**src/rtl/mips_defs.sv**
```systemverilog
// rtl/mips_defs.sv - shared opcode, ALUOp, select and state encodings for the multi-cycle MIPS core
package mips_defs;

   localparam int OPC_WIDTH   = 6;
   localparam int ALUOP_WIDTH = 3;

   localparam logic [5:0] OP_RTYPE = 6'b000000;
   localparam logic [5:0] OP_J     = 6'b000010;
   localparam logic [5:0] OP_JAL   = 6'b000011;
   localparam logic [5:0] OP_BEQ   = 6'b000100;
   localparam logic [5:0] OP_ORI   = 6'b001101;
   localparam logic [5:0] OP_LUI   = 6'b001111;
   localparam logic [5:0] OP_LW    = 6'b100011;
   localparam logic [5:0] OP_SW    = 6'b101011;

   localparam logic [5:0] FN_JR    = 6'b001000;
   localparam logic [5:0] FN_ADDU  = 6'b100001;
   localparam logic [5:0] FN_SUBU  = 6'b100011;

   localparam logic [2:0] ALU_ADDU = 3'b000;
   localparam logic [2:0] ALU_SUBU = 3'b001;
   localparam logic [2:0] ALU_OR   = 3'b010;
   localparam logic [2:0] ALU_AND  = 3'b011;
   localparam logic [2:0] ALU_LUI  = 3'b100;

   localparam logic [1:0] PC_SRC_ALU    = 2'b00;
   localparam logic [1:0] PC_SRC_ALUOUT = 2'b01;
   localparam logic [1:0] PC_SRC_JUMP   = 2'b10;
   localparam logic [1:0] PC_SRC_RS     = 2'b11;

   localparam logic [1:0] ALUB_RT   = 2'b00;
   localparam logic [1:0] ALUB_FOUR = 2'b01;
   localparam logic [1:0] ALUB_ZEXT = 2'b10;
   localparam logic [1:0] ALUB_SEXT = 2'b11;

   localparam logic [1:0] REG_DST_RT = 2'b00;
   localparam logic [1:0] REG_DST_RD = 2'b01;
   localparam logic [1:0] REG_DST_RA = 2'b10;

   localparam logic [1:0] M2R_ALUOUT = 2'b00;
   localparam logic [1:0] M2R_MDR    = 2'b01;
   localparam logic [1:0] M2R_PC     = 2'b10;

   typedef enum logic [3:0] {
      ST_IDLE     = 4'd0,
      ST_FETCH    = 4'd1,
      ST_DECODE   = 4'd2,
      ST_EXEC_R   = 4'd3,
      ST_WB_R     = 4'd4,
      ST_EXEC_I   = 4'd5,
      ST_WB_I     = 4'd6,
      ST_MEM_ADDR = 4'd7,
      ST_MEM_RD   = 4'd8,
      ST_MEM_WB   = 4'd9,
      ST_MEM_WR   = 4'd10,
      ST_BRANCH   = 4'd11,
      ST_JUMP     = 4'd12,
      ST_JAL      = 4'd13,
      ST_JR       = 4'd14
   } state_e;

   typedef enum logic [3:0] {
      CLS_ILL = 4'd0,
      CLS_R   = 4'd1,
      CLS_JR  = 4'd2,
      CLS_I   = 4'd3,
      CLS_LW  = 4'd4,
      CLS_SW  = 4'd5,
      CLS_BEQ = 4'd6,
      CLS_J   = 4'd7,
      CLS_JAL = 4'd8
   } instr_cls_e;

endpackage

```
**src/rtl/mc_ctrl_decode.sv**
```systemverilog
// rtl/mc_ctrl_decode.sv - opcode/funct to instruction class and execute-step ALUOp
module mc_ctrl_decode
   import mips_defs::*;
(
   input  logic [OPC_WIDTH-1:0]   opcode,
   input  logic [OPC_WIDTH-1:0]   funct,
   output instr_cls_e             cls,
   output logic [ALUOP_WIDTH-1:0] exec_alu_op
);

   always_comb begin
      cls         = CLS_ILL;
      exec_alu_op = ALU_ADDU;
      case (opcode)
         OP_RTYPE: begin
            case (funct)
               FN_ADDU: cls = CLS_R;
               FN_SUBU: begin
                  cls         = CLS_R;
                  exec_alu_op = ALU_SUBU;
               end
               FN_JR:   cls = CLS_JR;
               default: cls = CLS_ILL;
            endcase
         end
         OP_ORI: begin
            cls         = CLS_I;
            exec_alu_op = ALU_OR;
         end
         OP_LUI: begin
            cls         = CLS_I;
            exec_alu_op = ALU_LUI;
         end
         OP_LW:   cls = CLS_LW;
         OP_SW:   cls = CLS_SW;
         OP_BEQ:  cls = CLS_BEQ;
         OP_J:    cls = CLS_J;
         OP_JAL:  cls = CLS_JAL;
         default: cls = CLS_ILL;
      endcase
   end

endmodule

```
**src/rtl/mc_ctrl.sv**
```systemverilog
// rtl/mc_ctrl.sv - multi-cycle control FSM sequencing the shared ALU, memory handshake and datapath selects
module mc_ctrl
   import mips_defs::*;
#(
   parameter int ALUOP_W = ALUOP_WIDTH,
   parameter int OPC_W   = OPC_WIDTH
) (
   input  logic               clk,
   input  logic               reset_n,
   input  logic [OPC_W-1:0]   opcode,
   input  logic [OPC_W-1:0]   funct,
   input  logic               zero,
   input  logic               mem_ack,
   output logic               mem_req,
   output logic               mem_we,
   output logic               i_or_d,
   output logic               ir_write,
   output logic               pc_write,
   output logic [1:0]         pc_src,
   output logic               alu_src_a,
   output logic [1:0]         alu_src_b,
   output logic               ext_shift,
   output logic [ALUOP_W-1:0] alu_op,
   output logic               reg_write,
   output logic [1:0]         reg_dst,
   output logic [1:0]         mem_to_reg,
   output logic               instr_done,
   output logic               illegal
);

   state_e                 state_q, state_d;
   logic                   illegal_q, illegal_d;
   instr_cls_e             cls;
   logic [ALUOP_WIDTH-1:0] exec_alu_op;
   logic [ALUOP_WIDTH-1:0] alu_op_c;

   mc_ctrl_decode u_decode (
      .opcode      (opcode),
      .funct       (funct),
      .cls         (cls),
      .exec_alu_op (exec_alu_op)
   );

   always_ff @(posedge clk or negedge reset_n) begin
      if (!reset_n) begin
         state_q   <= ST_IDLE;
         illegal_q <= 1'b0;
      end else begin
         state_q   <= state_d;
         illegal_q <= illegal_d;
      end
   end

   assign alu_op = alu_op_c;

   always_comb begin
      state_d    = state_q;
      illegal_d  = 1'b0;
      mem_req    = 1'b0;
      mem_we     = 1'b0;
      i_or_d     = 1'b0;
      ir_write   = 1'b0;
      pc_write   = 1'b0;
      pc_src     = PC_SRC_ALU;
      alu_src_a  = 1'b0;
      alu_src_b  = ALUB_RT;
      ext_shift  = 1'b0;
      alu_op_c   = ALU_ADDU;
      reg_write  = 1'b0;
      reg_dst    = REG_DST_RT;
      mem_to_reg = M2R_ALUOUT;
      // An illegal instruction retires in the cycle after DECODE, overlapping the next FETCH.
      instr_done = illegal_q;
      illegal    = illegal_q;

      case (state_q)
         ST_IDLE: state_d = ST_FETCH;

         ST_FETCH: begin
            mem_req   = 1'b1;
            alu_src_b = ALUB_FOUR;
            if (mem_ack) begin
               ir_write = 1'b1;
               pc_write = 1'b1;
               state_d  = ST_DECODE;
            end
         end

         ST_DECODE: begin
            alu_src_b = ALUB_SEXT;
            ext_shift = 1'b1;
            case (cls)
               CLS_R:   state_d = ST_EXEC_R;
               CLS_JR:  state_d = ST_JR;
               CLS_I:   state_d = ST_EXEC_I;
               CLS_LW,
               CLS_SW:  state_d = ST_MEM_ADDR;
               CLS_BEQ: state_d = ST_BRANCH;
               CLS_J:   state_d = ST_JUMP;
               CLS_JAL: state_d = ST_JAL;
               default: begin
                  state_d   = ST_FETCH;
                  illegal_d = 1'b1;
               end
            endcase
         end

         ST_EXEC_R: begin
            alu_src_a = 1'b1;
            alu_src_b = ALUB_RT;
            alu_op_c  = exec_alu_op;
            state_d   = ST_WB_R;
         end

         ST_WB_R: begin
            reg_write  = 1'b1;
            reg_dst    = REG_DST_RD;
            instr_done = 1'b1;
            state_d    = ST_FETCH;
         end

         ST_EXEC_I: begin
            alu_src_a = 1'b1;
            alu_src_b = ALUB_ZEXT;
            alu_op_c  = exec_alu_op;
            state_d   = ST_WB_I;
         end

         ST_WB_I: begin
            reg_write  = 1'b1;
            instr_done = 1'b1;
            state_d    = ST_FETCH;
         end

         ST_MEM_ADDR: begin
            alu_src_a = 1'b1;
            alu_src_b = ALUB_SEXT;
            state_d   = (cls == CLS_SW) ? ST_MEM_WR : ST_MEM_RD;
         end

         ST_MEM_RD: begin
            mem_req = 1'b1;
            i_or_d  = 1'b1;
            if (mem_ack) state_d = ST_MEM_WB;
         end

         ST_MEM_WB: begin
            reg_write  = 1'b1;
            mem_to_reg = M2R_MDR;
            instr_done = 1'b1;
            state_d    = ST_FETCH;
         end

         ST_MEM_WR: begin
            mem_req = 1'b1;
            mem_we  = 1'b1;
            i_or_d  = 1'b1;
            if (mem_ack) begin
               instr_done = 1'b1;
               state_d    = ST_FETCH;
            end
         end

         ST_BRANCH: begin
            alu_src_a  = 1'b1;
            alu_src_b  = ALUB_RT;
            alu_op_c   = ALU_SUBU;
            pc_src     = PC_SRC_ALUOUT;
            pc_write   = zero;
            instr_done = 1'b1;
            state_d    = ST_FETCH;
         end

         ST_JUMP: begin
            pc_write   = 1'b1;
            pc_src     = PC_SRC_JUMP;
            instr_done = 1'b1;
            state_d    = ST_FETCH;
         end

         // PC already holds PC+4 here, so the link value is taken straight from PC.
         ST_JAL: begin
            pc_write   = 1'b1;
            pc_src     = PC_SRC_JUMP;
            reg_write  = 1'b1;
            reg_dst    = REG_DST_RA;
            mem_to_reg = M2R_PC;
            instr_done = 1'b1;
            state_d    = ST_FETCH;
         end

         ST_JR: begin
            pc_write   = 1'b1;
            pc_src     = PC_SRC_RS;
            instr_done = 1'b1;
            state_d    = ST_FETCH;
         end

         default: state_d = ST_IDLE;
      endcase
   end

endmodule

```
**config.mk**
```make
export PLATFORM = asap7
export DESIGN_NAME = mc_ctrl
export DESIGN_NICKNAME = d
export VERILOG_FILES = /design/src/rtl/mips_defs.sv /design/src/rtl/mc_ctrl_decode.sv /design/src/rtl/mc_ctrl.sv
export SDC_FILE = /design/constraint.sdc
export NUM_CORES = 1
export LEC_CHECK = 0
export BUFFER_PORTS_ARGS = -buffer_cell BUFx2_ASAP7_75t_R
export CORE_MARGIN = 2
export CORE_UTILIZATION = 50
export CORNER = BC
export DETAILED_ROUTE_END_ITERATION = 8
export PLACE_DENSITY = 0.83
export SKIP_LAST_GASP = 1
export SYNTH_ARGS = -nofsm -noshare
export SYNTH_HDL_FRONTEND = slang
export SYNTH_SLANG_ARGS = --single-unit
export TNS_END_PERCENT = 5
```
**constraint.sdc**
```tcl
# times in ps, capacitances in fF
create_clock -name clk -period 490 [get_ports clk]
set_clock_uncertainty 20 [all_clocks]
set_input_delay 24.5 -clock clk [delete_from_list [all_inputs] [get_ports clk]]
set_output_delay 24.5 -clock clk [all_outputs]
set_load 2 [all_outputs]
```
# After elaboration in Yosys (flattened, before gate mapping)
# Cells that the tools add are included.
# Widths: inputs -> output; s select.
# totals
regBits	5
output_inout_bits	21
word_cells	82
# classes
n_eq_ne	35
n_mux	28
n_reduce_logical	17
# op_table
op	n
$pmux 4 s7	2
$eq 4x3->1 const B	8
$eq 4x4->1 const B	8
$pmux 4 s8	1
$eq 6x6->1 const B	4
$eq 6x4->1 const B	3
$eq 4x2->1 const B	4
$reduce_or 8->1	2
$reduce_or 2->1	7
$eq 6x2->1 const B	2
$mux 1	12
$mux 4	3
$pmux 2 s2	3
$pmux 2 s3	2
$pmux 3 s3	1
$eq 4x1->1 const B	2
$reduce_or 4->1	2
$reduce_or 7->1	1
$eq 6x3->1 const B	1
$logic_not 6->1	1
$ne 2x2->1 const B	3
$pmux 3 s2	1
$reduce_or 3->1	2
$logic_not 4->1	1
4 further kinds	4

# Depth between registers and ports, before layout
# Gate-level depths: netlist of run 1.
# logic_depth
word_depth	8
ltp_mapped	6
mapped_depth_nobuf	5

# By module
# Synthesis of run 1 repeated with hierarchy kept, for this count alone.
# hier_totals
hier_cells	125
area_unflattened_um2	13.151
# modules_own_cells
mod	n_inst	cells_per_inst	area_per_inst_um2	seq_area_each_um2
mc_ctrl	1	94	10.381	1.895
mc_ctrl_decode	1	31	2.770	0.000

# Worst setup path before layout of run 1
# OpenSTA, ideal clock, no wires.
# synth_path
path_kind	input to output
start	input port opcode[1]
end	output port alu_op[0]
arrival_ps	145.1
slack_ps	300.4
cell_stages	5
path_cell_list	OR4x1 > OR5x1 > OR2x2 > OA33x2 > NOR2x1
# synth_via
elab_chain_len	3
elab_cells_between_ends	5
# synth_lines
item	line	rtl
from (decl)	mc_ctrl.sv:10	input logic [OPC_W-1:0] opcode,
$eq 6x4->1 or $logic_not 6->1 (tied branches)	mc_ctrl_decode.sv:14	case (opcode)
$pmux 3 s3 *	mc_ctrl_decode.sv:14	
$pmux 3 s2 *	mc_ctrl.sv:76	case (state_q)
to (decl)	mc_ctrl.sv:23	output logic [ALUOP_W-1:0] alu_op,
# Mark *: on every way between the ends. The rest lies on a longest branch, timed or not.

# Final worst setup path of run 1
# layout_path
start	register state_q[2]
end	output port alu_op[0]
# layout_via
elab_chain_len	3
elab_cells_between_ends	5
# layout_lines
item	line	rtl
from (decl)	mc_ctrl.sv:31	state_e state_q, state_d;
from (signal assigned)	mc_ctrl.sv:49	state_q <= state_d;
$eq 4x3->1 or $eq 4x2->1 (tied branches)	mc_ctrl.sv:76	
$reduce_or 2->1 (no source line)	--	
$pmux 3 s2 *	mc_ctrl.sv:76	
# Marked as above.

==> summary.txt, run 1 <==
========================================================================================================
Average footprint of a synthesized cell ...................................................    0.103 um2
Final weighted congestion of routability-driven global placement ..........................        0.535
Maximum achievable frequency ..............................................................     3670 MHz
Residual antenna-violating net count after detailed routing ...............................            0
Dominant synthesized flop cell ............................................................ DFFASRHQNx1_ASAP7_75t_R
Floorplan die area ........................................................................     75.8 um2
Post-layout power .........................................................................     0.211 mW
Crit path to ..............................................................................    alu_op[0]
# rows ....................................................................................           16
Data arrival time of the critical path ....................................................       228 ps
Data required time of the worst path ......................................................       446 ps
Routed length per placed instance .........................................................      1.61 um
Clock latency reported for the late side of the worst-skew pair ...........................        27 ps
Count of H-tree levels built during CTS ...................................................            1
Vias per inst .............................................................................         6.15
ANT cells .................................................................................            0
Fraction of synthesis flops using an asynchronous set or reset pin ........................         100%
Reg2reg path depth ........................................................................            5
Post-CTS repair timing setup buffer count .................................................            0
Initial core utilization ..................................................................        55.2%
Sequential fraction of the synthesis area .................................................        17.1%
PwrDens ................................................................................... 14,200 mW/mm2
Synthesized netlist cell count ............................................................          107
Max-cap violation count ...................................................................            0
Post-route cell area ......................................................................     14.8 um2
DIE HEIGHT ................................................................................      8.70 um
Setup repair after global routing missed its margin .......................................           no
Number of warnings printed during yosys synthesis .........................................            1
Synthesis-to-layout area growth ...........................................................        33.7%
Cell-internal power .......................................................................     0.113 mW
Max IR drop VDD ...........................................................................    0.00469 V
Total vias in the final route .............................................................        1,101
Clock tree from TritonCTS .................................................................         done
Initial drt markers .......................................................................           24
Total Negative Setup Slacks ...............................................................         0 ps
Final Max Slew Viols ......................................................................            0
Clk sink count ............................................................................            5
Number of clock buffers inserted by TritonCTS .............................................            3
Core outline area .........................................................................     20.1 um2
Critical setup path kind ..................................................................      reg2out
Setup slack of the most critical reg-to-reg path ..........................................       257 ps
Clock network fraction of total power .....................................................         8.3%
Number of hold violations in the final report .............................................            0
First-pass GRT wire length ................................................................       475 um
Launch point of the worst reg-to-reg path ................................................. state_q[0]$_DFFE_PN0P_
Number of synthesized register bits .......................................................            5
Relative slew slack .......................................................................        71.4%
Kind of end point of the critical path .................................................... primary output
Vias in the first global route ............................................................        1,026
Number of nets in the final layout ........................................................          164
Cell chain of the critical path ........................................................... INVx1 -> AND2x2 -> AOI21x1 -> OA33x2 -> NOR2x1 -> BUFx2
Maximum net fanout on the critical path ...................................................           17
All-layer global routing usage ............................................................        4.63%
Reported leakage power ....................................................................      8.87 nW
Setup violation total in the final timing report ..........................................            0
Share of the clock period used by the worst path ..........................................        55.6%
Dpl ws ....................................................................................       247 ps
Drt drc ...................................................................................            0
Number of top-level pins ..................................................................           37
Total instance count after detailed placement .............................................          172
Routed wire length ........................................................................       288 um
Total of buffers placed on input and output ports .........................................           36
Switching fraction of total power .........................................................        46.5%
Count of placed standard cells in the final layout, fillers left out ......................          179
Buffer type at the clock tree root ........................................................ BUFx2_ASAP7_75t_R
Number of distinct library cells after synthesis ..........................................           28
Net Sw Power ..............................................................................    0.0980 mW
Startpoint Class ..........................................................................     register
Sequential fraction of design power .......................................................        22.7%
Final critical-path required period .......................................................       273 ps
Maximum number of pins on one net before global-route repair ..............................           18
Run status ................................................................................ finished, final reports clean
Worst hold path class .....................................................................     in2async
Post-CTS clock slew at the launch and capture registers of the worst setup and hold paths .        10 ps
Die extent in x ...........................................................................      8.70 um
Final WS setup ............................................................................       217 ps
Standard cell area after detailed placement ...............................................     14.3 um2
Layout cell share with drive strength beyond 1 ............................................        48.3%
Length of the first detailed-routing pass in iterations ...................................            3
Slowest CP cell ........................................................................... DFFASRHQNx1_ASAP7_75t_R
Slew at the pin closest to its max-slew limit .............................................      91.6 ps
Portion of total power attributed to combinational logic ..................................        69.0%
Worst reg2reg path endpoint ............................................................... state_q[0]$_DFFE_PN0P_
HPWL reported at the end of detailed placement ............................................       243 um
Netlist area before placement .............................................................     11.1 um2
Clock buffer depth ........................................................................            2
Aggregate global routing overflow .........................................................            0
CP startpoint ............................................................................. state_q[2]$_DFFE_PN0P_
Longest individual stage delay on the worst path ..........................................        76 ps
========================================================================================================
synth_stat cells, types with 2 or more instances:
library cell	count	area [um2]
OA21x2_ASAP7_75t_R	8	0.816
AOI21x1_ASAP7_75t_R	2	0.233
DFFASRHQNx1_ASAP7_75t_R	5	1.90
INVx1_ASAP7_75t_R	16	0.700
AND5x1_ASAP7_75t_R	2	0.233
AO21x1_ASAP7_75t_R	7	0.612
OR5x1_ASAP7_75t_R	2	0.233
OR4x1_ASAP7_75t_R	3	0.306
AND3x1_ASAP7_75t_R	12	1.05
NAND3x1_ASAP7_75t_R	2	0.321
AND4x1_ASAP7_75t_R	2	0.204
OR3x1_ASAP7_75t_R	3	0.262
OA211x2_ASAP7_75t_R	3	0.350
AO32x1_ASAP7_75t_R	2	0.233
BUFx2_ASAP7_75t_R	7	0.510
NOR2x1_ASAP7_75t_R	9	0.787
AND2x2_ASAP7_75t_R	8	0.700
OR2x2_ASAP7_75t_R	4	0.350
cells in the final DEF (no fill, tap or decap):
| cell type | instances |
|---|---|
| AND3x1_ASAP7_75t_R | 12 |
| OR3x1_ASAP7_75t_R | 3 |
| AO32x1_ASAP7_75t_R | 2 |
| OA33x2_ASAP7_75t_R | 1 |
| OA211x2_ASAP7_75t_R | 3 |
| OA21x2_ASAP7_75t_R | 8 |
| AOI21x1_ASAP7_75t_R | 2 |
| INVx1_ASAP7_75t_R | 16 |
| AO22x1_ASAP7_75t_R | 1 |
| BUFx2_ASAP7_75t_R | 43 |
| AND2x2_ASAP7_75t_R | 8 |
| OA22x2_ASAP7_75t_R | 1 |
| AO221x1_ASAP7_75t_R | 1 |
| OR4x1_ASAP7_75t_R | 3 |
| OR5x2_ASAP7_75t_R | 1 |
| AO21x1_ASAP7_75t_R | 7 |
| NAND3x1_ASAP7_75t_R | 2 |
| OR5x1_ASAP7_75t_R | 2 |
| OR3x4_ASAP7_75t_R | 1 |
| NOR2x1_ASAP7_75t_R | 9 |
| TIEHIx1_ASAP7_75t_R | 5 |
| NAND2x1_ASAP7_75t_R | 1 |
| AND4x1_ASAP7_75t_R | 2 |
| AOI22x1_ASAP7_75t_R | 1 |
| AND5x1_ASAP7_75t_R | 2 |
| DFFASRHQNx1_ASAP7_75t_R | 5 |
| XOR2x2_ASAP7_75t_R | 1 |
| OR2x2_ASAP7_75t_R | 4 |
registers in the layout (all words and copies together), names as in the netlist:
signal	cells
illegal	1
state_q	4
critical path, delay by kind of cell, from the launching register on:
kind,cells,cell delay (ps)
AND/OR/NAND/NOR,2,33
buffers and inverters,2,54
flip-flops,1,76
AO/OA/AOI/OAI,2,36
logic make-up after synthesis:
group,synth area share [%]
AND/OR/NAND/NOR,43.3
AO/OA/AOI/OAI,26.7
buffers and inverters,10.9
flip-flops,17.1
XOR/XNOR,1.45
other,0.395
per-layer routing:
metal | vias up | share of wire, % | wire length, um | track usage (%)
M1 | 456 | - | - | -
M2 | 559 | 35 | 101 | 8.74
M3 | 72 | 47 | 136 | 9.35
M4 | 14 | 12 | 34 | 2.61
M5 | 0 | 5.2 | 15 | 1.78
M6 | 0 | 0 | 0 | 0
M7 | - | 0 | 0 | 0
timing repair:
item,CTS,global route
resized for setup,0,0
hold endpoints to repair,5,0
hold buffers,3,0
cell type report:
class | count | area [um2]
tie | 5 | 0.219
tap | 32 | 0.933
sequential | 5 | 1.90
clock buffer | 4 | 0.292
fill | 135 | 5.26
multi-input combinational | 78 | 7.92
timing repair buffer | 39 | 2.84
inverter | 16 | 0.700
power groups by stage:
stage          sequential, mW  combinational (mW)  clock [mW]
2_1_floorplan          0.0273               0.136           0
5_1_grt                0.0494               0.153      0.0184
6_report               0.0478               0.145      0.0176
3_3_place_gp           0.0477               0.145           0
4_1_cts                0.0477               0.147      0.0171
3_5_place_dp           0.0478               0.146           0
worst min path at each step:
stage	endpoint	cells after the start	slack [ps]	start
3_3_place_gp	illegal$_DFF_PN0_	1	4	reset_n
2_1_floorplan	illegal$_DFF_PN0_	0	-12	reset_n
6_report	state_q[3]$_DFFE_PN0P_	4	7	reset_n
5_1_grt	state_q[1]$_DFFE_PN0P_	4	8	reset_n
3_5_place_dp	state_q[3]$_DFFE_PN0P_	1	5	reset_n
4_1_cts	state_q[3]$_DFFE_PN0P_	4	6	reset_n
through the flow:
stage	utilization, %	hold WS [ps]
2_1_floorplan	-	-12.4
3_3_place_gp	71.2	4.25
3_5_place_dp	71.2	4.75
4_1_cts	73.8	6.36
5_1_grt	73.8	8.14
6_report	73.8	6.83
Note: power is estimated with default switching activity, not from simulation.
==> run 2: changes to the inputs <==
CORE_UTILIZATION = 49   (was 50)
PLACE_DENSITY = 0.81   (was 0.83)
clock period = 265 ps   (was 490 ps; I/O delays follow)
==> run 2 against run 1 <==
Net effect: non-clock buffer count up 6; highest routed layer unchanged; cell count up 4.5%; sequential power grew 40%; sequential share of layout area fell by 0.46 points; wire length up 1.7%; clock power rose by 74%; critical endpoint unchanged; first-iteration DRC count increased by 58%.
==> summary.txt, run 2 (synthesized netlist as in run 1, its figures left out) <==
========================================================================================================
Number of top-level pins ..................................................................           37   unchanged
Number of clock buffers inserted by TritonCTS .............................................            3   unchanged
Routed wire length ........................................................................       293 um   was 288 um
Worst reg2reg path endpoint ............................................................... state_q[0]$_DFFE_PN0P_   unchanged
Clock latency reported for the late side of the worst-skew pair ...........................        25 ps   was 27 ps
Final weighted congestion of routability-driven global placement ..........................        0.516   was 0.535
Residual antenna-violating net count after detailed routing ...............................            0   unchanged
Initial drt markers .......................................................................           38   was 24
ANT cells .................................................................................            0   unchanged
PwrDens ................................................................................... 26,200 mW/mm2   was 14,200 mW/mm2
Drt drc ...................................................................................            0   unchanged
DIE HEIGHT ................................................................................      8.75 um   was 8.70 um
Longest individual stage delay on the worst path ..........................................        64 ps   was 76 ps
Final WS setup ............................................................................      25.9 ps   was 217 ps
Post-CTS repair timing setup buffer count .................................................            0   unchanged
Max-cap violation count ...................................................................            0   unchanged
Slowest CP cell ........................................................................... DFFASRHQNx1_ASAP7_75t_R   unchanged
Floorplan die area ........................................................................     76.6 um2   was 75.8 um2
Maximum number of pins on one net before global-route repair ..............................           11   was 18
Run status ................................................................................ finished, final reports clean   unchanged
Synthesis-to-layout area growth ...........................................................        38.7%   was 33.7%
Final Hold Slack ..........................................................................      1.99 ps   was 6.83 ps
Kind of end point of the critical path .................................................... primary output   unchanged
Setup violation total in the final timing report ..........................................            0   unchanged
Max IR drop VDD ...........................................................................    0.00840 V   was 0.00469 V
Flip-flop count of the largest register, all copies and words added .......................            4   unchanged
Total Negative Setup Slacks ...............................................................         0 ps   unchanged
Reg2reg path depth ........................................................................            5   unchanged
Clk sink count ............................................................................            5   unchanged
Setup repair after global routing missed its margin .......................................           no   unchanged
Length of the first detailed-routing pass in iterations ...................................            3   unchanged
Switching fraction of total power .........................................................        45.6%   was 46.5%
Final Max Slew Viols ......................................................................            0   unchanged
Relative slew slack .......................................................................        81.0%   was 71.4%
Reported leakage power ....................................................................      9.39 nW   was 8.87 nW
Initial core utilization ..................................................................        51.3%   was 55.2%
# rows ....................................................................................           17   was 16
Maximum achievable frequency ..............................................................     4180 MHz
Share of the clock period used by the worst path ..........................................        90.2%
Data arrival time of the critical path ....................................................       206 ps   was 228 ps
Count of H-tree levels built during CTS ...................................................            1   unchanged
Portion of total power attributed to combinational logic ..................................        75.8%   was 69.0%
Post-cts resize count .....................................................................            0   unchanged
All-layer global routing usage ............................................................        4.69%   was 4.63%
Dpl ws ....................................................................................      54.9 ps   was 247 ps
Number of hold violations in the final report .............................................            0   unchanged
Hold Crit Endpoint ........................................................................ state_q[0]$_DFFE_PN0P_
Launch point of the worst reg-to-reg path ................................................. state_q[2]$_DFFE_PN0P_   was state_q[0]$_DFFE_PN0P_
Post-CTS clock slew at the launch and capture registers of the worst setup and hold paths .         8 ps   was 10 ps
Slew at the pin closest to its max-slew limit .............................................      60.8 ps   was 91.6 ps
Cell chain of the critical path ........................................................... INVx1 -> AND2x2 -> AOI21x1 -> OA33x2 -> NOR2x1 -> BUFx2   unchanged
Worst Hold Launch .........................................................................    opcode[4]
Vias per inst .............................................................................         6.03   was 6.15
Final critical-path required period .......................................................       239 ps
Maximum net fanout on the critical path ...................................................           10   was 17
Number of nets in the final layout ........................................................          170   was 164
Vias in the first global route ............................................................        1,118   was 1,026
Startpoint Class ..........................................................................     register   unchanged
Aggregate global routing overflow .........................................................            0   unchanged
Die extent in x ...........................................................................      8.75 um   was 8.70 um
Register name with the most flops .........................................................      state_q   unchanged
Highest-count cells in the layout ignoring fill and taps .................................. BUFx2_ASAP7_75t_R (45), INVx1_ASAP7_75t_R (16), AND3x1_ASAP7_75t_R (12)   was BUFx2_ASAP7_75t_R (43), INVx1_ASAP7_75t_R (16), AND3x1_ASAP7_75t_R (12)
First-pass GRT wire length ................................................................       496 um   was 475 um
Worst Hold Depth ..........................................................................            4
Most common library cell in the layout ignoring fill and taps ............................. BUFx2_ASAP7_75t_R   unchanged
Worst hold path class .....................................................................       in2reg   was in2async
Layout cell share with drive strength beyond 1 ............................................        50.3%   was 48.3%
Post-layout power .........................................................................     0.403 mW   was 0.211 mW
Cell-internal power .......................................................................     0.219 mW   was 0.113 mW
Count of fill cells added during filler insertion .........................................          128   was 135
Sequential fraction of design power .......................................................        16.6%   was 22.7%
Clock buffer depth ........................................................................            2   unchanged
Critical setup path kind ..................................................................      reg2out   unchanged
Setup slack of the most critical reg-to-reg path ..........................................        58 ps   was 257 ps
Net Sw Power ..............................................................................     0.184 mW   was 0.0980 mW
Clock network fraction of total power .....................................................         7.6%   was 8.3%
HPWL reported at the end of detailed placement ............................................       254 um   was 243 um
Total of buffers placed on input and output ports .........................................           36   unchanged
Data required time of the worst path ......................................................       232 ps   was 446 ps
Total vias in the final route .............................................................        1,128   was 1,101
Buffer type at the clock tree root ........................................................ BUFx2_ASAP7_75t_R   unchanged
Clock tree from TritonCTS .................................................................         done   unchanged
Routed length per placed instance .........................................................      1.57 um   was 1.61 um
Core outline area .........................................................................     21.6 um2   was 20.1 um2
========================================================================================================
[run 2: layer usage]
layer	global-route usage, %	routed length (um)	vias up	share of wire, %
M5	1.87	15	0	5.1
M1	-	-	468	-
M4	2.27	34	16	12
M3	10.6	151	66	52
M6	0	0	0	0
M2	7.91	92	578	31
M7	0	0	-	0
[run 2: power by group through the flow]
| stage | logic [mW] | clock network (mW) | registers (mW) |
|---|---|---|---|
| finish | 0.305 | 0.0306 | 0.0669 |
| global route | 0.319 | 0.0317 | 0.0686 |
| CTS | 0.307 | 0.0308 | 0.0669 |
| detailed placement | 0.305 | 0 | 0.0673 |
| global placement | 0.303 | 0 | 0.0669 |
| floorplan | 0.252 | 0 | 0.0505 |
[run 2: area by class of cell]
type / instances / area, um2 / area share [%]
Multi-Input combinational cell: 78 / 7.92 / 51.6
Sequential cell: 5 / 1.90 / 12.3
Inverter: 16 / 0.700 / 4.56
Timing Repair Buffer: 45 / 3.34 / 21.7
Tie cell: 5 / 0.219 / 1.42
Clock buffer: 4 / 0.292 / 1.90
Tap cell: 34 / 0.991 / 6.46
[run 2: timing repair]
action                     CTS  global route
hold endpoints to repair     6             0
hold buffers                 5             0
setup endpoints to repair    0             0
[run 2: worst max path at each step]
stage	startpoint	endpoint	slack, ps	depth (start not counted)
6_report	state_q[2]$_DFFE_PN0P_	alu_op[0]	26	6
5_1_grt	state_q[2]$_DFFE_PN0P_	alu_op[0]	20	6
4_1_cts	state_q[2]$_DFFE_PN0P_	alu_op[0]	27	6
3_5_place_dp	state_q[2]$_DFFE_PN0P_	alu_op[0]	55	6
3_3_place_gp	state_q[2]$_DFFE_PN0P_	alu_op[0]	57	6
2_1_floorplan	state_q[0]$_DFFE_PN0P_	state_q[0]$_DFFE_PN0P_	80	5
[run 2: metrics by stage]
stage                     std cells  util, %  area, um2
after floorplan                 111        -       11.2
after detailed placement        178     68.2       14.7
final                           187     71.2       15.4
after global routing            187     71.2       15.4
after global placement          178     68.2       14.7
after CTS                       187     71.2       15.4
[run 2: critical path: cells and delay by family, from the launching register on]
| kind | cells | cell delay [ps] |
|---|---|---|
| flip-flops | 1 | 64 |
| buffers and inverters | 2 | 47 |
| AO/OA/AOI/OAI | 2 | 34 |
| AND/OR/NAND/NOR | 2 | 33 |
